The PDK used here is ASAP7 with modified .lib files: the timing, capacitance and power values were changed, while the .lef, .gds and wire RC files are unchanged. All results below are for the modified .lib, and differ from what the original PDK gives.

**config.mk**
```make
export PLATFORM = asap7
export DESIGN_NAME = cache_bus_ctrl
export DESIGN_NICKNAME = d
export VERILOG_FILES = /design/src/rtl/cpu_types_pkg.sv /design/src/rtl/bus_arbiter.sv /design/src/rtl/cache_bus_ctrl.sv
export SDC_FILE = /design/constraint.sdc
export NUM_CORES = 1
export LEC_CHECK = 0
export BC_NLDM_LIB_FILES = /design/modified/asap7sc7p5t_AO_RVT_FF_nldm_211120.lib /design/modified/asap7sc7p5t_INVBUF_RVT_FF_nldm_220122.lib /design/modified/asap7sc7p5t_OA_RVT_FF_nldm_211120.lib /design/modified/asap7sc7p5t_SIMPLE_RVT_FF_nldm_211120.lib /design/modified/asap7sc7p5t_SEQ_RVT_FF_nldm_220123.lib
export BUFFER_PORTS_ARGS = -buffer_cell BUFx3_ASAP7_75t_R
export CELL_PAD_IN_SITES_DETAIL_PLACEMENT = 1
export CELL_PAD_IN_SITES_GLOBAL_PLACEMENT = 1
export CORE_AREA = 1 1 19.4 19.6
export CORNER = BC
export DETAILED_ROUTE_END_ITERATION = 7
export DIE_AREA = 0 0 20.4 20.6
export PLACE_DENSITY = 0.79
export RECOVER_POWER = 25
export SLEW_MARGIN = 20
export SYNTH_ARGS = -nofsm -noshare
export SYNTH_HDL_FRONTEND = slang
export SYNTH_SLANG_ARGS = --single-unit
```
**constraint.sdc**
```tcl
# times in ps, capacitances in fF
create_clock -name CLK -period 170 [get_ports CLK]
set_input_delay 34 -clock CLK [delete_from_list [all_inputs] [get_ports CLK]]
set_output_delay 34 -clock CLK [all_outputs]
set_load 10 [all_outputs]
```
**src/rtl/cpu_types_pkg.sv**
```systemverilog
// Shared bus types: data word, RAM handshake state and bus FSM states.
// Used by cache_bus_ctrl and bus_arbiter.
package cpu_types_pkg;

   typedef logic [31:0] word_t;

   typedef enum logic [1:0] {
      FREE   = 2'd0,
      BUSY   = 2'd1,
      ACCESS = 2'd2,
      ERROR  = 2'd3
   } ramstate_t;

   typedef enum logic [3:0] {
      IDLE, ARB, SNOOP, C2C1, C2C2,
      RAM1, RAM2, WB1, WB2, IFETCH
   } bus_state_t;

   // Select word 0/1 of a two-word block by forcing address bit 2
   function automatic word_t blk_word(word_t a, logic w);
      return (a & ~32'h4) | {29'd0, w, 2'd0};
   endfunction

endpackage

```
**src/rtl/bus_arbiter.sv**
```systemverilog
// Two-way grant selection for the coherence bus.
// BUS_ROUNDROBIN_EN: alternate ties; otherwise core 0 wins ties.
module bus_arbiter (
   input  logic [1:0] req,
   input  logic       ptr,
   output logic [1:0] gnt,
   output logic       ptr_nxt
);

`ifdef BUS_ROUNDROBIN_EN
   // ptr names the core holding priority; the winner yields it
   always_comb begin
      gnt     = req;
      ptr_nxt = ptr;
      if (req == 2'b11)
         gnt = ptr ? 2'b10 : 2'b01;
      if (gnt[1])
         ptr_nxt = 1'b0;
      else if (gnt[0])
         ptr_nxt = 1'b1;
   end
`else
   always_comb begin
      gnt     = 2'b00;
      ptr_nxt = ptr;
      if (req[0])
         gnt = 2'b01;
      else if (req[1])
         gnt = 2'b10;
   end
`endif

endmodule

```
**src/rtl/cache_bus_ctrl.sv**
```systemverilog
// Two-core coherence bus: snoops, cache-to-cache transfer, RAM fills,
// write-backs and instruction fetch. Round-robin ties: BUS_ROUNDROBIN_EN.
module cache_bus_ctrl
   import cpu_types_pkg::*;
#(
   parameter int NCORE = 2
) (
   input  logic                        CLK,
   input  logic                        RST,
   input  logic [NCORE-1:0]            dREN,
   input  logic [NCORE-1:0]            dWEN,
   input  logic [NCORE-1:0]            cctrans,
   input  logic [NCORE-1:0]            ccwrite,
   input  logic [NCORE-1:0][31:0]      daddr,
   input  logic [NCORE-1:0][31:0]      dstore,
   output logic [NCORE-1:0][31:0]      dload,
   output logic [NCORE-1:0]            dwait,
   output logic [NCORE-1:0]            ccwait,
   output logic [NCORE-1:0]            ccinv,
   output logic [NCORE-1:0][31:0]      ccsnoopaddr,
   input  logic [NCORE-1:0]            iREN,
   input  logic [NCORE-1:0][31:0]      iaddr,
   output logic [NCORE-1:0][31:0]      iload,
   output logic [NCORE-1:0]            iwait,
   output logic                        ramREN,
   output logic                        ramWEN,
   output logic [31:0]                 ramaddr,
   output logic [31:0]                 ramstore,
   input  logic [31:0]                 ramload,
   input  logic [1:0]                  ramstate
);

   bus_state_t state, nxt;
   ramstate_t  rs;
   logic       acc;
   logic       req_q, s;
   word_t      addr_q;
   logic       ccw_q;
   logic       ptr_q, ptr_nxt;
   logic [1:0] dreq, arb_req, gnt;
   logic       gidx;
   logic       dren_unused;

   // reads arrive as coherence transactions, so dREN carries no extra info
   assign dren_unused = ^dREN;

   assign rs      = ramstate_t'(ramstate);
   assign acc     = (rs == ACCESS);
   assign s       = ~req_q;
   assign dreq    = cctrans | dWEN;
   assign arb_req = (state == IDLE) ? iREN : dreq;
   assign gidx    = gnt[1];

   bus_arbiter u_arb (
      .req     (arb_req),
      .ptr     (ptr_q),
      .gnt     (gnt),
      .ptr_nxt (ptr_nxt)
   );

   always_ff @(posedge CLK or posedge RST) begin
      if (RST)
         state <= IDLE;
      else
         state <= nxt;
   end

   always_ff @(posedge CLK or posedge RST) begin
      if (RST) begin
         req_q  <= 1'b0;
         addr_q <= '0;
         ccw_q  <= 1'b0;
         ptr_q  <= 1'b0;
      end else if (state == ARB && |dreq) begin
         req_q  <= gidx;
         addr_q <= daddr[gidx];
         ccw_q  <= ccwrite[gidx];
         ptr_q  <= ptr_nxt;
      end else if (state == IDLE && nxt == IFETCH) begin
         req_q  <= gidx;
         ptr_q  <= ptr_nxt;
      end
   end

   always_comb begin
      nxt = state;
      unique case (state)
         IDLE:
            if (|dreq)
               nxt = ARB;
            else if (|iREN)
               nxt = IFETCH;
         ARB:
            if (!(|dreq))
               nxt = IDLE;
            else if (cctrans[gidx])
               nxt = SNOOP;
            else
               nxt = WB1;
         SNOOP:
            if (cctrans[s] && ccwrite[s])
               nxt = C2C1;
            else if (cctrans[s])
               nxt = RAM1;
         C2C1:   if (acc) nxt = C2C2;
         C2C2:   if (acc) nxt = IDLE;
         RAM1:   if (acc) nxt = RAM2;
         RAM2:   if (acc) nxt = IDLE;
         WB1:    if (acc) nxt = WB2;
         WB2:    if (acc) nxt = IDLE;
         IFETCH: if (acc) nxt = IDLE;
         default: nxt = IDLE;
      endcase
      // a faulted RAM freezes the bus where it is
      if (rs == ERROR)
         nxt = state;
   end

   always_comb begin
      dload       = '0;
      dwait       = '1;
      ccwait      = '0;
      ccinv       = '0;
      ccsnoopaddr = '0;
      iload       = '0;
      iwait       = '1;
      ramREN      = 1'b0;
      ramWEN      = 1'b0;
      ramaddr     = '0;
      ramstore    = '0;
      unique case (state)
         SNOOP, C2C1, C2C2, RAM1, RAM2: begin
            ccwait[s]      = 1'b1;
            ccinv[s]       = ccw_q;
            ccsnoopaddr[s] = addr_q;
         end
         default: ;
      endcase
      unique case (state)
         C2C1, C2C2: begin
            ramWEN       = 1'b1;
            ramaddr      = daddr[s];
            ramstore     = dstore[s];
            dload[req_q] = dstore[s];
            if (acc) begin
               dwait[req_q] = 1'b0;
               dwait[s]     = 1'b0;
            end
         end
         RAM1, RAM2: begin
            ramREN       = 1'b1;
            ramaddr      = blk_word(addr_q, state == RAM2);
            dload[req_q] = ramload;
            if (acc)
               dwait[req_q] = 1'b0;
         end
         WB1, WB2: begin
            ramWEN   = 1'b1;
            ramaddr  = daddr[req_q];
            ramstore = dstore[req_q];
            if (acc)
               dwait[req_q] = 1'b0;
         end
         IFETCH: begin
            ramREN       = 1'b1;
            ramaddr      = iaddr[req_q];
            iload[req_q] = ramload;
            if (acc)
               iwait[req_q] = 1'b0;
         end
         default: ;
      endcase
   end

endmodule

```
**asap7_excerpts/config.mk**
```make
# From asap7/config.mk (excerpt)
# A value set with ?= is a default, which the design's own settings replace.
export DONT_USE_CELLS          = *x1p*_ASAP7* *xp*_ASAP7*
export DONT_USE_CELLS          += SDF* ICG*
export MIN_ROUTING_LAYER       ?= M2
export MIN_CLK_ROUTING_LAYER   ?= M4
export MAX_ROUTING_LAYER       ?= M7
```
**asap7_excerpts/tech.lef**
```lef
# From asap7/lef/asap7_tech_1x_201209.lef (excerpt)
LAYER M1
  TYPE ROUTING ;
  DIRECTION VERTICAL ;
  PITCH 0.036 ;
  WIDTH 0.018 ;
END M1
LAYER M2
  TYPE ROUTING ;
  DIRECTION HORIZONTAL ;
  WIDTH 0.018 ;
  PITCH 0.045 0.036 ;
END M2
LAYER M3
  TYPE ROUTING ;
  DIRECTION VERTICAL ;
  PITCH 0.036 ;
  WIDTH 0.018 ;
END M3
LAYER M4
  TYPE ROUTING ;
  DIRECTION HORIZONTAL ;
  PITCH 0.048 ;
  WIDTH 0.024 ;
END M4
LAYER M5
  TYPE ROUTING ;
  DIRECTION VERTICAL ;
  PITCH 0.048 ;
  WIDTH 0.024 ;
END M5
LAYER M6
  TYPE ROUTING ;
  DIRECTION HORIZONTAL ;
  PITCH 0.064 ;
  WIDTH 0.032 ;
END M6
LAYER M7
  TYPE ROUTING ;
  DIRECTION VERTICAL ;
  PITCH 0.064 ;
  WIDTH 0.032 ;
  TYPE ROUTING ;
  DIRECTION VERTICAL ;
END M7
# From asap7/lef/asap7sc7p5t_28_R_1x_220121a.lef (excerpt)
SITE asap7sc7p5t
  CLASS CORE ;
  SIZE 0.054 BY 0.270 ;
END asap7sc7p5t
```
**asap7_excerpts/setRC.tcl**
```tcl
# From asap7/setRC.tcl (excerpt)
# Resistance in kohm and capacitance in fF, per um of wire. Final timing uses extracted values instead.
set_layer_rc -layer M2 -resistance 4.62311E-02 -capacitance 1.84542E-01
set_layer_rc -layer M3 -resistance 3.63251E-02 -capacitance 1.53955E-01
set_layer_rc -layer M4 -resistance 2.03083E-02 -capacitance 1.89434E-01
set_layer_rc -layer M5 -resistance 1.93005E-02 -capacitance 1.71593E-01
set_layer_rc -layer M6 -resistance 1.18619E-02 -capacitance 1.76146E-01
set_layer_rc -layer M7 -resistance 1.25311E-02 -capacitance 1.47030E-01
set_wire_rc -signal -resistance 3.23151E-02 -capacitance 1.73323E-01
set_wire_rc -clock -resistance 5.13971E-02 -capacitance 1.44549E-01
```
**asap7_excerpts/modified/cells.lib**
```liberty
/* Modified .lib (not the original ASAP7 values) */
/* Excerpt of the modified library that the flow read. Cells: for some kinds of gate, the type with
   the most total area after synthesis of run 1. It also covers part of the worst setup path after
   synthesis of run 1. Some of that path's arcs have their delay table, with only the index points
   near the path's slews and loads. Of an arc's conditions, only those that set its delay on the
   path are kept. The other tables are samples, cut to their first index points. Units and nominal
   conditions, the same in each file, are given once. Other cells, attributes and tables are
   omitted. */
/* /design/modified/asap7sc7p5t_AO_RVT_FF_nldm_211120.lib (modified) */
library (asap7sc7p5t_AO_RVT_FF_nldm_211120) {
  delay_model : table_lookup;
  capacitive_load_unit (1,ff);
  leakage_power_unit : "1pW";
  time_unit : "1ps";
  voltage_unit : "1V";
  nom_voltage : 0.77;
  lu_table_template (delay_template_7x7_x1) {
    variable_1 : input_net_transition;
    variable_2 : total_output_net_capacitance;
  }
  cell (AO22x2_ASAP7_75t_R) {
    area : 0.1458;
    pin (Y) {
      direction : output;
      function : "(A1 * A2) + (B1 * B2)";
      timing () {
        related_pin : "B1";
        timing_sense : positive_unate;
        timing_type : combinational;
        when : "(!A1 * A2 * B2)";
        cell_rise (delay_template_7x7_x1) {
          index_1 ("5, 10, 20");
          index_2 ("5.76, 11.52");
          values ( \
            "19.9497, 26.937", \
            "20.7485, 27.7422", \
            "22.3077, 29.3153" \
          );
        }
      }
    }
    pin (A1) {
      direction : input;
      capacitance : 0.435255;
    }
    pin (A2) {
      direction : input;
      capacitance : 0.473057;
    }
    pin (B1) {
      direction : input;
      capacitance : 0.46313;
    }
    pin (B2) {
      direction : input;
      capacitance : 0.493062;
    }
  }
  cell (AO32x1_ASAP7_75t_R) {
    area : 0.11664;
    leakage_power () {
      value : 49.4401;
    }
    pin (Y) {
      direction : output;
      function : "(A1 * A2 * A3) + (B1 * B2)";
    }
    pin (A1) {
      direction : input;
      capacitance : 0.422509;
    }
    pin (A2) {
      direction : input;
      capacitance : 0.357;
    }
    pin (A3) {
      direction : input;
      capacitance : 0.39326;
    }
    pin (B1) {
      direction : input;
      capacitance : 0.369291;
    }
    pin (B2) {
      direction : input;
      capacitance : 0.336748;
    }
  }
}
/* /design/modified/asap7sc7p5t_INVBUF_RVT_FF_nldm_220122.lib (modified) */
library (asap7sc7p5t_INVBUF_RVT_FF_nldm_211120) {
  lu_table_template (delay_template_7x7_x1) {
    variable_1 : input_net_transition;
    variable_2 : total_output_net_capacitance;
  }
  power_lut_template (power_template_7x7_x1) {
    variable_1 : input_transition_time;
    variable_2 : total_output_net_capacitance;
  }
  cell (BUFx2_ASAP7_75t_R) {
    area : 0.0729;
    leakage_power () {
      value : 62.6246;
    }
    pin (Y) {
      direction : output;
      function : "A";
      internal_power () {
        related_pin : "A";
        rise_power (power_template_7x7_x1) {
          index_1 ("5, 10");
          index_2 ("1.44, 2.88");
          values ( \
            "0.177993, 0.186115", \
            "0.172665, 0.179738" \
          );
        }
      }
    }
    pin (A) {
      direction : input;
      capacitance : 0.478945;
    }
  }
  cell (BUFx3_ASAP7_75t_R) {
    area : 0.08748;
    pin (Y) {
      direction : output;
      function : "A";
      timing () {
        related_pin : "A";
        timing_sense : positive_unate;
        timing_type : combinational;
        cell_rise (delay_template_7x7_x1) {
          index_1 ("5, 10, 20");
          index_2 ("2.88, 5.76");
          values ( \
            "10.882, 13.2582", \
            "12.1176, 14.4848", \
            "14.3459, 16.7234" \
          );
        }
      }
    }
    pin (A) {
      direction : input;
      capacitance : 0.575616;
    }
  }
  cell (INVx1_ASAP7_75t_R) {
    area : 0.04374;
    leakage_power () {
      value : 22.5052;
    }
    pin (Y) {
      direction : output;
      function : "!A";
    }
    pin (A) {
      direction : input;
      capacitance : 0.765762;
    }
  }
  cell (INVx2_ASAP7_75t_R) {
    area : 0.05832;
    pin (Y) {
      direction : output;
      function : "!A";
      timing () {
        related_pin : "A";
        timing_sense : negative_unate;
        timing_type : combinational;
        cell_rise (delay_template_7x7_x1) {
          index_1 ("20, 40");
          index_2 ("2.88, 5.76, 11.52");
          values ( \
            "11.9387, 16.7892, 24.877", \
            "15.8482, 22.4297, 32.164" \
          );
        }
      }
    }
    pin (A) {
      direction : input;
      capacitance : 1.4789;
    }
  }
}
/* /design/modified/asap7sc7p5t_OA_RVT_FF_nldm_211120.lib (modified) */
library (asap7sc7p5t_OA_RVT_FF_nldm_211120) {
  lu_table_template (delay_template_7x7_x1) {
    variable_1 : input_net_transition;
    variable_2 : total_output_net_capacitance;
  }
  cell (OA21x2_ASAP7_75t_R) {
    area : 0.10206;
    leakage_power () {
      value : 69.8519;
    }
    pin (Y) {
      direction : output;
      function : "(A1 * B) + (A2 * B)";
      timing () {
        related_pin : "A1";
        timing_sense : positive_unate;
        timing_type : combinational;
        cell_rise (delay_template_7x7_x1) {
          index_1 ("5, 10, 20");
          index_2 ("1.44, 2.88, 5.76");
          values ( \
            "14.6755, 17.05, 21.1172", \
            "16.0468, 18.4218, 22.4859", \
            "18.6759, 21.0265, 25.0823" \
          );
        }
      }
    }
    pin (A1) {
      direction : input;
      capacitance : 0.568888;
    }
    pin (A2) {
      direction : input;
      capacitance : 0.596611;
    }
    pin (B) {
      direction : input;
      capacitance : 0.585415;
    }
  }
}
/* /design/modified/asap7sc7p5t_SIMPLE_RVT_FF_nldm_211120.lib (modified) */
library (asap7sc7p5t_SIMPLE_RVT_FF_nldm_250407) {
  lu_table_template (delay_template_7x7) {
    variable_1 : input_net_transition;
    variable_2 : total_output_net_capacitance;
  }
  power_lut_template (power_template_7x7) {
    variable_1 : input_transition_time;
    variable_2 : total_output_net_capacitance;
  }
  cell (AND3x1_ASAP7_75t_R) {
    area : 0.08748;
    cell_leakage_power : 27.0826;
    leakage_power () {
      value : 27.0826;
    }
    pin (Y) {
      direction : output;
      function : "(A * B * C)";
      internal_power () {
        related_pin : "C";
        rise_power (power_template_7x7) {
          index_1 ("5, 10");
          index_2 ("0.72, 1.44");
          values ( \
            "0.344019, 0.353361", \
            "0.333875, 0.343116" \
          );
        }
      }
    }
    pin (A) {
      direction : input;
      capacitance : 0.620656;
    }
    pin (B) {
      direction : input;
      capacitance : 0.581825;
    }
    pin (C) {
      direction : input;
      capacitance : 0.613146;
    }
  }
  cell (AND4x1_ASAP7_75t_R) {
    area : 0.10206;
    pin (Y) {
      direction : output;
      function : "(A * B * C * D)";
      timing () {
        related_pin : "A";
        timing_sense : positive_unate;
        timing_type : combinational;
        cell_rise (delay_template_7x7) {
          index_1 ("10, 20, 40");
          index_2 ("0.72, 1.44");
          values ( \
            "15.7497, 17.9992", \
            "17.7708, 20.0101", \
            "20.7224, 23.004" \
          );
        }
      }
    }
    pin (A) {
      direction : input;
      capacitance : 0.62471;
    }
    pin (B) {
      direction : input;
      capacitance : 0.583166;
    }
    pin (C) {
      direction : input;
      capacitance : 0.581505;
    }
    pin (D) {
      direction : input;
      capacitance : 0.598553;
    }
  }
  cell (NAND2x1_ASAP7_75t_R) {
    area : 0.08748;
    cell_leakage_power : 32.8603;
    leakage_power () {
      value : 32.8603;
    }
    pin (Y) {
      direction : output;
      function : "(!A) + (!B)";
      timing () {
        related_pin : "A";
        timing_sense : negative_unate;
        timing_type : combinational;
        cell_rise (delay_template_7x7) {
          index_1 ("5, 10, 20");
          index_2 ("0.72, 1.44");
          values ( \
            "7.21209, 9.0742", \
            "8.7364, 10.6096", \
            "11.4337, 13.6625" \
          );
        }
      }
    }
    pin (A) {
      direction : input;
      capacitance : 0.841604;
    }
    pin (B) {
      direction : input;
      capacitance : 0.842829;
    }
  }
  cell (NOR2x1_ASAP7_75t_R) {
    area : 0.08748;
    cell_leakage_power : 21.5603;
    leakage_power () {
      value : 21.5603;
    }
    pin (Y) {
      direction : output;
      function : "(!A * !B)";
      timing () {
        related_pin : "A";
        timing_sense : negative_unate;
        timing_type : combinational;
        cell_rise (delay_template_7x7) {
          index_1 ("5, 10");
          index_2 ("0.72, 1.44, 2.88");
          values ( \
            "5.4229, 6.93272, 9.88574", \
            "6.39697, 7.95498, 10.9228" \
          );
        }
      }
    }
    pin (A) {
      direction : input;
      capacitance : 1.24196;
    }
    pin (B) {
      direction : input;
      capacitance : 1.25878;
    }
  }
  cell (OR2x2_ASAP7_75t_R) {
    area : 0.08748;
    cell_leakage_power : 63.0114;
    leakage_power () {
      value : 63.0114;
    }
    pin (Y) {
      direction : output;
      function : "(A) + (B)";
      timing () {
        related_pin : "A";
        timing_sense : positive_unate;
        timing_type : combinational;
        cell_rise (delay_template_7x7) {
          index_1 ("5, 10, 20");
          index_2 ("1.44, 2.88");
          values ( \
            "9.2844, 10.8154", \
            "10.2989, 11.8258", \
            "12.2108, 13.7378" \
          );
        }
      }
    }
    pin (A) {
      direction : input;
      capacitance : 0.654496;
    }
    pin (B) {
      direction : input;
      capacitance : 0.652128;
    }
  }
  cell (TIEHIx1_ASAP7_75t_R) {
    area : 0.04374;
    cell_leakage_power : 0.596744;
    leakage_power () {
      value : 0.596744;
    }
    pin (H) {
      direction : output;
      function : "1";
    }
  }
  cell (XNOR2x2_ASAP7_75t_R) {
    area : 0.16038;
    cell_leakage_power : 100.337;
    leakage_power () {
      value : 100.337;
    }
    pin (Y) {
      direction : output;
      function : "(A * B) + (!A * !B)";
      timing () {
        related_pin : "A";
        timing_sense : non_unate;
        timing_type : combinational;
        cell_rise (delay_template_7x7) {
          index_1 ("5, 10");
          index_2 ("1.44, 2.88, 5.76");
          values ( \
            "12.8559, 14.2617, 16.7856", \
            "13.5722, 14.9814, 17.5027" \
          );
        }
      }
    }
    pin (A) {
      direction : input;
      capacitance : 1.20129;
    }
    pin (B) {
      direction : input;
      capacitance : 1.12592;
    }
  }
}
/* /design/modified/asap7sc7p5t_SEQ_RVT_FF_nldm_220123.lib (modified) */
library (asap7sc7p5t_SEQ_RVT_FF_nldm_220123) {
  lu_table_template (delay_template_7x7) {
    variable_1 : input_net_transition;
    variable_2 : total_output_net_capacitance;
  }
  power_lut_template (passive_power_template_7x1) {
    variable_1 : input_transition_time;
  }
  cell (DFFASRHQNx1_ASAP7_75t_R) {
    area : 0.37908;
    leakage_power () {
      value : 101.056;
    }
    pin (QN) {
      direction : output;
      function : "IQN";
      timing () {
        related_pin : "CLK";
        timing_sense : non_unate;
        timing_type : rising_edge;
        cell_fall (delay_template_7x7) {
          index_1 ("5, 10");
          index_2 ("1.44, 2.88, 5.76");
          values ( \
            "25.882, 29.9242, 36.0895", \
            "26.8659, 30.9085, 37.0719" \
          );
        }
      }
    }
    pin (CLK) {
      direction : input;
      capacitance : 0.472963;
      internal_power () {
        when : "(!D * !RESETN * !SETN * !QN)";
        rise_power (passive_power_template_7x1) {
          index_1 ("5, 10");
          values ( \
            "0.36795, 0.362626" \
          );
        }
      }
    }
    pin (D) {
      direction : input;
      capacitance : 0.586023;
    }
    pin (RESETN) {
      direction : input;
      capacitance : 0.754734;
    }
    pin (SETN) {
      direction : input;
      capacitance : 1.09459;
    }
    ff (IQN,IQNN) {
      clear : "!SETN";
      clocked_on : "CLK";
      next_state : "!D";
      preset : "!RESETN";
    }
  }
}
```
The following results are with the modified .lib, not the original.
Word level (Yosys, flattened, before mapping). Index checks and enable logic that the tools add are counted. W data, S select, Z words.

Bitwise gates (word level): 10. Equal/unequal tests: 12. $lt $le $gt $ge: 5. Mux-type cells: 58. Reductions and logical operators: 17.

Operators by type and width (count): $mux W32 (14); $and A64 B64 Y64 (3); $mux W64 (2); $pmux W32 S4 (1); $pmux W64 S2 (1); $demux W32 S1 (2); $pmux W32 S2 (1); $mux W4 (9); $or A32 B3 Y32 (1); $pmux W4 S7 (1); $eq A4 B3 Y1 const B (4); $mux W2 (8); $mux W1 (14); $eq A4 B4 Y1 const B (3); $reduce_or A4 Y1 (3); $reduce_or A2 Y1 (5); $eq A4 B2 Y1 const B (2); $lt A1 B2 Y1 const B (3); $mux W3 (2); $logic_and A1 B1 Y1 (5); $reduce_or A5 Y1 (1); $and A2 B2 Y2 (2); $eq A2 B2 Y1 const B (2); $eq A4 B1 Y1 const B (1); 9 further kinds (12).

Word-level logic and storage cells: 106. Register bits after elaboration: 38. Input bits: 238. Output and inout bits: 266.

Longest topological paths before layout. Gate-level depths: netlist of run 1.

Depth after elaboration: 14. Depth in mapped cells: 9. Depth with buffers taken out: 5.

Modules after synthesis. From an unflattened synthesis of run 1, not the netlist that was laid out.

Cell total of the unflattened synthesis: 838. Area, all modules: 93.225 um^2.

Modules (own cells, without submodules): cache_bus_ctrl (cells an instance 834, instances 1, area each 92.875 um^2); bus_arbiter (cells an instance 4, instances 1, area each 0.350 um^2).

Worst setup path before layout of run 1. Ideal clock, no wire load.

Kind: reg2out. From: register state[3]. To: output port ramstore[10]. Arrival time: 157.3 ps. Setup slack: -21.3 ps. Required time: 136.0 ps. Stages on the path, launching flop included: 9. Cells stage by stage: DFFASRHQNx1 -> INVx2 -> AND4x1 -> AO21x1 -> AO22x1 -> BUFx4f -> BUFx4f -> BUFx3 -> AO22x2.

Longest elaborated chain between the ends: 3. Elaborated cells between the ends (all ways): 7.

RTL lines: start: declaration (line cache_bus_ctrl.sv:33) `bus_state_t state, nxt;`; start signal: assignment (line cache_bus_ctrl.sv:65) `state <= nxt;`; $eq A4 B4 Y1 (tied with other cells) (line cache_bus_ctrl.sv:139) `unique case (state)`; $reduce_or A2 Y1; $pmux W32 S2 * (line cache_bus_ctrl.sv:139); end: declaration (line cache_bus_ctrl.sv:28) `output logic [31:0] ramstore,`.

Every way passes the cells marked *; elsewhere a longest branch is shown, timed or not.

Use of the excerpt's cells after synthesis of run 1.
Cells by type: AND3x1 (count 166, area of all instances 14.522 um^2); DFFASRHQNx1 (count 38, area of all instances 14.405 um^2); BUFx2 (count 164, area of all instances 11.956 um^2); AO32x1 (count 99, area of all instances 11.547 um^2); AO22x2 (count 31, area of all instances 4.520 um^2); OA21x2 (count 38, area of all instances 3.878 um^2); NAND2x1 (count 39, area of all instances 3.412 um^2); BUFx3 (count 29, area of all instances 2.537 um^2); INVx1 (count 45, area of all instances 1.968 um^2); AND4x1 (count 7, area of all instances 0.714 um^2); NOR2x1 (count 8, area of all instances 0.700 um^2); OR2x2 (count 5, area of all instances 0.437 um^2); XNOR2x2 (count 1, area of all instances 0.160 um^2); INVx2 (count 1, area of all instances 0.058 um^2); TIEHIx1 (count 1, area of all instances 0.044 um^2); other types (17) (count 181, area of all instances 19.114 um^2); total (count 853, area of all instances 89.973 um^2).

Slew, load and delay along the worst setup path after synthesis of run 1. Ideal clock, no wire load.

Kind: reg2out. Launch clock arrival: 0.0 ps.

Arc by arc: DFFASRHQNx1 (arc CLK->QN, edge in and out rise->fall, input slew 0.0 ps, fanout 6, load 4.45 fF, cell delay 32.3 ps, output arrival 32.3 ps); INVx2 (arc A->Y, edge in and out fall->rise, input slew 21.9 ps, fanout 9, load 6.22 fF, cell delay 18.0 ps, output arrival 50.3 ps); AND4x1 (arc A->Y, edge in and out rise->rise, input slew 24.1 ps, fanout 2, load 1.07 fF, cell delay 19.5 ps, output arrival 69.8 ps); AO21x1 (arc B->Y, edge in and out rise->rise, input slew 9.9 ps, fanout 1, load 0.34 fF, cell delay 9.3 ps, output arrival 79.1 ps); AO22x1 (arc A2->Y, edge in and out rise->rise, input slew 5.1 ps, fanout 1, load 0.90 fF, cell delay 14.5 ps, output arrival 93.6 ps); BUFx4f (arc A->Y, edge in and out rise->rise, input slew 8.9 ps, fanout 10, load 4.99 fF, cell delay 12.5 ps, output arrival 106.1 ps); BUFx4f (arc A->Y, edge in and out rise->rise, input slew 8.7 ps, fanout 10, load 4.56 fF, cell delay 12.2 ps, output arrival 118.2 ps); BUFx3 (arc A->Y, edge in and out rise->rise, input slew 8.2 ps, fanout 10, load 4.63 fF, cell delay 13.1 ps, output arrival 131.3 ps); AO22x2 (arc B1->Y, edge in and out rise->rise, input slew 10.2 ps, fanout 1, load 10.00 fF, cell delay 25.9 ps, output arrival 157.3 ps).

Arrival time: 157.3 ps. Required time: 136.0 ps. Setup slack: -21.3 ps.

The following results are with the modified .lib, not the original.
==> results of run 1 <==
## placed cells by master, fill, tap and decap left out, drive strengths merged
master and count:
DFFASRHQN 38, AOI21 1, TIEHI 38, XOR2 1, OA21 38, NAND2 41
AO22 35, AO221 33, INV 48, AO21 73, AND2 39, OAI21 5
OR3 5, OA211 1, OA22 1, OA33 1, AND3 167, OR2 5
BUF 692, AO32 99, OR4 5, XNOR2 1, AND4 7, NOR2 8
AOI211 4
## critical path, stage by stage (launching register included)
cell,delay [ps]
DFFASRHQNx1,31
BUFx6f,14
BUFx6f,10
OR2x2,10
OA211x2,23
BUFx6f,13
BUFx3,13
BUFx12f,10
AND3x4,17
BUFx12f,11
## cell families after synthesis
logic type,count (synthesis)
xor gates and xnor gates,2
and+or+nand+nor,276
buffers and inverters,245
AOI/OAI and AO/OA,291
DFF,38
other,1
## cells in the mapped netlist, drive strengths merged
cell,instances
BUF,199
AO32,99
AOI211,4
AND4,7
AND3,166
DFFASRHQN,38
AO221,33
AO21,73
AO22,35
XNOR2,1
OR3,5
NOR2,8
TIEHI,1
XOR2,1
OA21,38
OR2,5
INV,46
AND2,39
OA33,1
AOI21,1
OA211,1
NAND2,41
OAI21,5
OA22,1
OR4,5
## per-layer routing
layer | GRT usage [%] | vias up | wire [um]
M1 | - | 4134 | -
M2 | 25.5 | 6750 | 1820
M3 | 26.0 | 1163 | 2770
M4 | 8.70 | 228 | 866
M5 | 4.10 | 0 | 274
M6 | 0 | 0 | 0
M7 | 0 | - | 0
## through the flow
| step | setup TNS (ps) | hold slack [ps] | worst slack (ps) |
|---|---|---|---|
| final | -13432 | 20.4 | -59.7 |
| after global routing | -15116 | 20.1 | -65.0 |
| after CTS | -13502 | 18.7 | -55.9 |
| after detailed placement | -3711 | 34.6 | -24.0 |
| after global placement | -3404 | 34.3 | -22.4 |
| after floorplan | -935 | 33.7 | -15.4 |
## cell type report
class                           count  area share, %
Multi-Input combinational cell    570           38.3
Sequential cell                    38           7.52
Inverter                           46           1.11
Clock buffer                        6          0.327
Tie cell                           38          0.868
Tap cell                          136           2.07
Timing Repair Buffer              686           49.7
Clock inverter                      2         0.0685
## path summary, 6_finish.rpt
| check | startpoint | to | slack [ps] | depth (start not counted) |
|---|---|---|---|---|
| worst max register to register | state[1] | addr_q[15] | -15 | 11 |
| worst min register to register | addr_q[31] | addr_q[31] | 35 | 2 |
| min in group CLK | daddr[35] | addr_q[3] | 25 | 3 |
| worst min-delay path | RST | addr_q[8] | 20 | 2 |
| worst max-delay path | state[0] | ccsnoopaddr[53] | -60 | 9 |
| max in group asynchronous | RST | state[0] | 107 | 3 |
## flip-flops by register name (all words and copies together), names as in the netlist
signal,cells
addr_q,32
state,4
ccw_q,1
req_q,1
## power by group
part	leakage, nW	internal, mW	switching (mW)	total (mW)
Combinational	102	5.60	6.92	12.5
Sequential	2.44	0.667	0.144	0.811
Clock	0.393	0.0735	0.120	0.194
Total	105	6.34	7.19	13.5
## what timing repair did
action,in CTS,in global routing
pin swaps,12,86
endpoints found under the setup margin,283,302
setup buffers,9,42
gates resized for setup,221,555
cloned,4,34
==> impl_results.md, run 1 <==
- Outcome: finished with violations
- Failing checks: setup timing
- Share of post-route cells with drive strength above 1: 68.9%
- Total routing usage reported by global routing: between 10% and 20%
- Multi-input gate area: between 70 and 80 um2
- Final instance area: 192 um2
- CTS max path bufs: 2
- Pre-antenna DRT Iters: 4
- Post-route setup slack: -59.7 ps
- CP Data Required Time: ~140 ps
- Largest net degree at the start of global routing: between 40 and 50
- Relative slew slack: 73.7%
- Area growth syn-to-layout: 113%
- Die X: 20.4 um
- Worst-Margin Slew: between 80 and 90 ps
- Max Slew Vio Count: 0
- Adder-cell area share of the yosys netlist: 0%
- Hpwl dp: approximately 3800 um
- CTS tree: done
- H-tree Lvls: 2
- FILL cells: 2176
- RePlAce Congestion: between 0.5 and 0.6
- Max-cap viol count: 0
- Initial DRC Count: between 300 and 400
- Number of distinct library cells after synthesis: 32
- Peak Freq: roughly 4400 MHz
- Startpoint types: flip-flop
- Yosys reg bits: 38
- IO Port Bufs: between 500 and 600
- RSZ-0062 raised after global routing: yes
- DP Area: roughly 150 um2
- Final core occ: 56.8%
- Hold_buf cts: 0
- Vias per cell: about 8.1
- Min Tclk post-route: ~230 ps
- Compound-Gate Fraction of Synth Area: a little under two fifths
- Total gr overflow: 0
- Worst EP arrival: just under 200 ps
- Avg Inst Size Synth: about 0.11 um2
- Post-synthesis sequential area ratio: approximately 16%
- Post-Syn Instances: approximately 850
- # clock sinks: 38
- First-pass GRT wire length: between 6000 and 7000 um
- Chip Height: 20.6 um
- Yosys warning count: 1
- Leak: roughly 110 nW
- Num CTS Buffers: 5
- Via Count: roughly 12000
- Cell area after synthesis: approximately 90 um2
- VDD IR max: 13.4 mV
- Clk_skew: between 1.5 and 2 ps
- Nets@finish: 1623
- Synth area leader: AND3x1
- Die Footprint: between 400 and 500 um2
- DR DRC count: 0
- Power per Cell Area: between 70000 and 80000 nW/um2
- Setup violators final: between 300 and 400
- Initial Util: a little over a quarter
- Clock Tree Root: BUFx4
- Clk pin slew, worst setup/hold paths: about 15 ps
- Ant diodes: 0
- Max FO, Critical Path: 9
- Synth area leaders: AND3x1 16%, DFFASRHQNx1 16%, BUFx2 13%, AO32x1 13%, AO21x1 7.1%
- Placed Cells incl. Taps: between 1000 and 1500
- Largest family of logic cells by synthesized area: compound AO/OA/AOI/OAI gates
- Core area: between 300 and 400 um2
- Fin cells: 1522
- Post-route ant nets: 0
- Sequential cell area: 14.4 um2
- Top Ports: 504
- Yosys top cell area share: between 10% and 20%
- Clock latency on the worst-skew pair: ~34 ps
- Final Power: ~14 mW
- Kind of critical path: flip-flop to primary output
- Tcrit/Tclk final: 135%
- Post-synthesis simple-gate area fraction: 27.2%
- Hold crit path type: input pin to asynchronous set/reset pin
- Xor/xnor share of the synthesized area: less than 1%
- Vias in the first global route: about 11000
- Total routed wirelength: around 5700 um
- CP Capture Type: primary output
- Final hold viol count: 0
- Site Rows: 68
- Routed length per instance: between 3 and 4 um
Power figures use the tool's default switching activity.
==> run 2: changes to the inputs <==
==> constraint.sdc (replaced) <==
# times in ps, capacitances in fF
create_clock -name CLK -period 170 [get_ports CLK]
set_input_delay 34 -clock CLK [delete_from_list [all_inputs] [get_ports CLK]]
set_output_delay 34 -clock CLK [all_outputs]
set_load 1 [all_outputs]
The following results are with the modified .lib, not the original.
==> impl_results.md, run 2 (same netlist as run 1, synthesis figures left out) <==
- H-tree Lvls: 2 (unchanged)
- Routed length per instance: 3.41 um (was 3.77 um)
- Final Power: 8.06 mW (was 13.5 mW)
- Clock Tree Root: BUFx4 (unchanged)
- Wire length on M2: 1560 um (was 1820 um)
- First-pass GRT wire length: 7090 um (was 6820 um)
- Max FO, Critical Path: 8 (was 9)
- Top Ports: 504 (unchanged)
- Ant diodes: 0 (unchanged)
- Area growth syn-to-layout: 67.8% (was 113%)
- Via Count: 11900 (was 12300)
- Die Footprint: 420 um2 (unchanged)
- Total routing usage reported by global routing: 13.8% (was 13.1%)
- # clock sinks: 38 (unchanged)
- IO Port Bufs: 501 (unchanged)
- Most flops, register: addr_q (unchanged)
- Failing checks: setup timing (unchanged)
- Peak Freq: 4500 MHz (was 4350 MHz)
- Clk_skew: 1.97 ps (was 1.53 ps)
- Final hold viol count: 0 (unchanged)
- Tcrit/Tclk final: 131% (was 135%)
- VDD IR max: 9.63 mV (was 13.4 mV)
- M4 wire length: 923 um (was 866 um)
- Clk pin slew, worst setup/hold paths: 16 ps (was 15 ps)
- Most common cell after layout, fill and taps aside: BUFx3 (unchanged)
- CTS tree: done (unchanged)
- Routed wl M3: 2350 um (was 2770 um)
- Max-cap viol count: 0 (unchanged)
- Registers with the most flip-flops: addr_q x32, state x4 (unchanged)
- RSZ-0062 raised after global routing: yes (unchanged)
- Core area: 337 um2 (unchanged)
- Setup violators final: 302 (unchanged)
- Initial DRC Count: 342 (was 328)
- Outcome: finished with violations (unchanged)
- Hpwl dp: 3720 um (was 3830 um)
- Worst EP arrival: 188 ps (was 196 ps)
- Max reg flops: 32 (unchanged)
- Leak: 72.0 nW (was 105 nW)
- Final core occ: 44.8% (was 56.8%)
- Relative slew slack: 72.8% (was 73.7%)
- Initial Util: 26.7% (unchanged)
- Fin cells: 1510 (was 1522)
- Hold crit path type: input pin to asynchronous set/reset pin (unchanged)
- Post-route ant nets: 0 (unchanged)
- Clock latency on the worst-skew pair: 35 ps (was 34 ps)
- Max Slew Vio Count: 0 (unchanged)
- Total routed wirelength: 5150 um (was 5730 um)
- Pre-antenna DRT Iters: 5 (was 4)
- Startpoint types: flip-flop (unchanged)
- Num CTS Buffers: 5 (unchanged)
- R2r worst-path depth: 11 (unchanged)
- Final instance area: 151 um2 (was 192 um2)
- DP Area: 135 um2 (was 150 um2)
- Critical Path Max Stage Delay: 33 ps (was 31 ps)
- Min Tclk post-route: 222 ps (was 230 ps)
- Slowest CP cell: DFFASRHQNx1 (unchanged)
- Worst-Margin Slew: 87.1 ps (was 84.3 ps)
- Power per Cell Area: 53300 nW/um2 (was 70700 nW/um2)
- Hold_buf cts: 0 (unchanged)
- CTS max path bufs: 2 (unchanged)
- Site Rows: 68 (unchanged)
- Vias per cell: 7.91 (was 8.07)
- Die X: 20.4 um (unchanged)
- Nets@finish: 1611 (was 1623)
- Place WS: -14.6 ps (was -24.0 ps)
- DR DRC count: 0 (unchanged)
- RePlAce Congestion: 0.618 (was 0.596)
- Most frequent cells in the layout: 558 x BUFx3, 161 x AND3x1, 99 x AO32x1 (was 304 x BUFx3, 237 x BUFx6f, 124 x AND3x4)
- Vias in the first global route: 11200 (was 11000)
- Placed Cells incl. Taps: 1422 (was 1429)
- Share of post-route cells with drive strength above 1: 59.5% (was 68.9%)
- Chip Height: 20.6 um (unchanged)
- Largest net degree at the start of global routing: 46 (unchanged)
- Post-route setup slack: -52.5 ps (was -59.7 ps)
- Cells along the critical path: BUFx3 -> BUFx6f -> NAND2x1 -> OA211x2 -> BUFx6f -> BUFx12f -> AND3x1 -> BUFx3 (was BUFx6f -> BUFx6f -> OR2x2 -> OA211x2 -> BUFx6f -> BUFx3 -> BUFx12f -> AND3x4 -> BUFx12f)
- CP Capture Type: primary output (unchanged)
- CP Data Required Time: 136 ps (about the same)
- Total gr overflow: 0 (unchanged)
- Kind of critical path: flip-flop to primary output (unchanged)
run 2: cell types whose count changed in the layout (fill, tap and decap cells not counted), moves of 4 or more:
cell | before | now
INVx3 | 4 | 0
NOR2x1 | 3 | 8
NOR2x2 | 5 | 0
BUFx3 | 304 | 558
BUFx6f | 237 | 81
BUFx12f | 119 | 26
AND3x4 | 124 | 5
BUFx4f | 23 | 8
AND3x1 | 43 | 161
run 2: worst paths after layout:
kind	end	startpoint	slack, ps
hold reg to reg	addr_q[29]	addr_q[29]	35
max in group asynchronous	addr_q[28]	RST	128
setup reg to reg	state[2]	state[1]	-18
setup / recovery	ccsnoopaddr[11]	state[1]	-52
hold / removal	addr_q[3]	RST	18
min in group CLK	addr_q[6]	daddr[38]	24
run 2: where the power goes:
part,internal [mW],total [mW],switching [mW]
sequential,0.667,0.802,0.135
combinational,3.99,6.98,2.99
clock,0.150,0.274,0.124
run 2: repair_timing:
action,in CTS,in global routing
endpoints found under the setup margin,297,303
gates cloned,39,5
pin swaps,92,91
gates resized for setup,148,38
setup buffers,32,14
run 2: layout make-up:
| type | instances | area [um2] |
|---|---|---|
| Inverter | 46 | 2.08 |
| Tie cell | 38 | 1.66 |
| Sequential cell | 38 | 14.4 |
| Multi-Input combinational cell | 570 | 59.2 |
| Timing Repair Buffer | 674 | 68.4 |
| Fill cell | 2376 | 186 |
| Clock buffer | 8 | 1.27 |
| Tap cell | 136 | 3.97 |
run 2: layer usage:
metal / vias to the layer above / GRT usage [%]
M7: - / 0
M3: 1256 / 27.4
M6: 0 / 0
M4: 250 / 9.40
M1: 4110 / -
M5: 4 / 5.03
M2: 6317 / 26.0
run 2: critical path, delay by kind of cell (launching register included):
family | cells | cell delay (ps)
and+or+nand+nor | 2 | 24
DFF | 1 | 33
AOI/OAI and AO/OA | 1 | 24
buffers and inverters | 5 | 65
run 2: stage by stage:
stage	setup TNS [ps]	hold slack [ps]
global placement	-1657	34.3
global route	-14101	17.9
finish	-12492	18.3
detailed placement	-1900	34.7
CTS	-12313	13.4
floorplan	-209	33.7
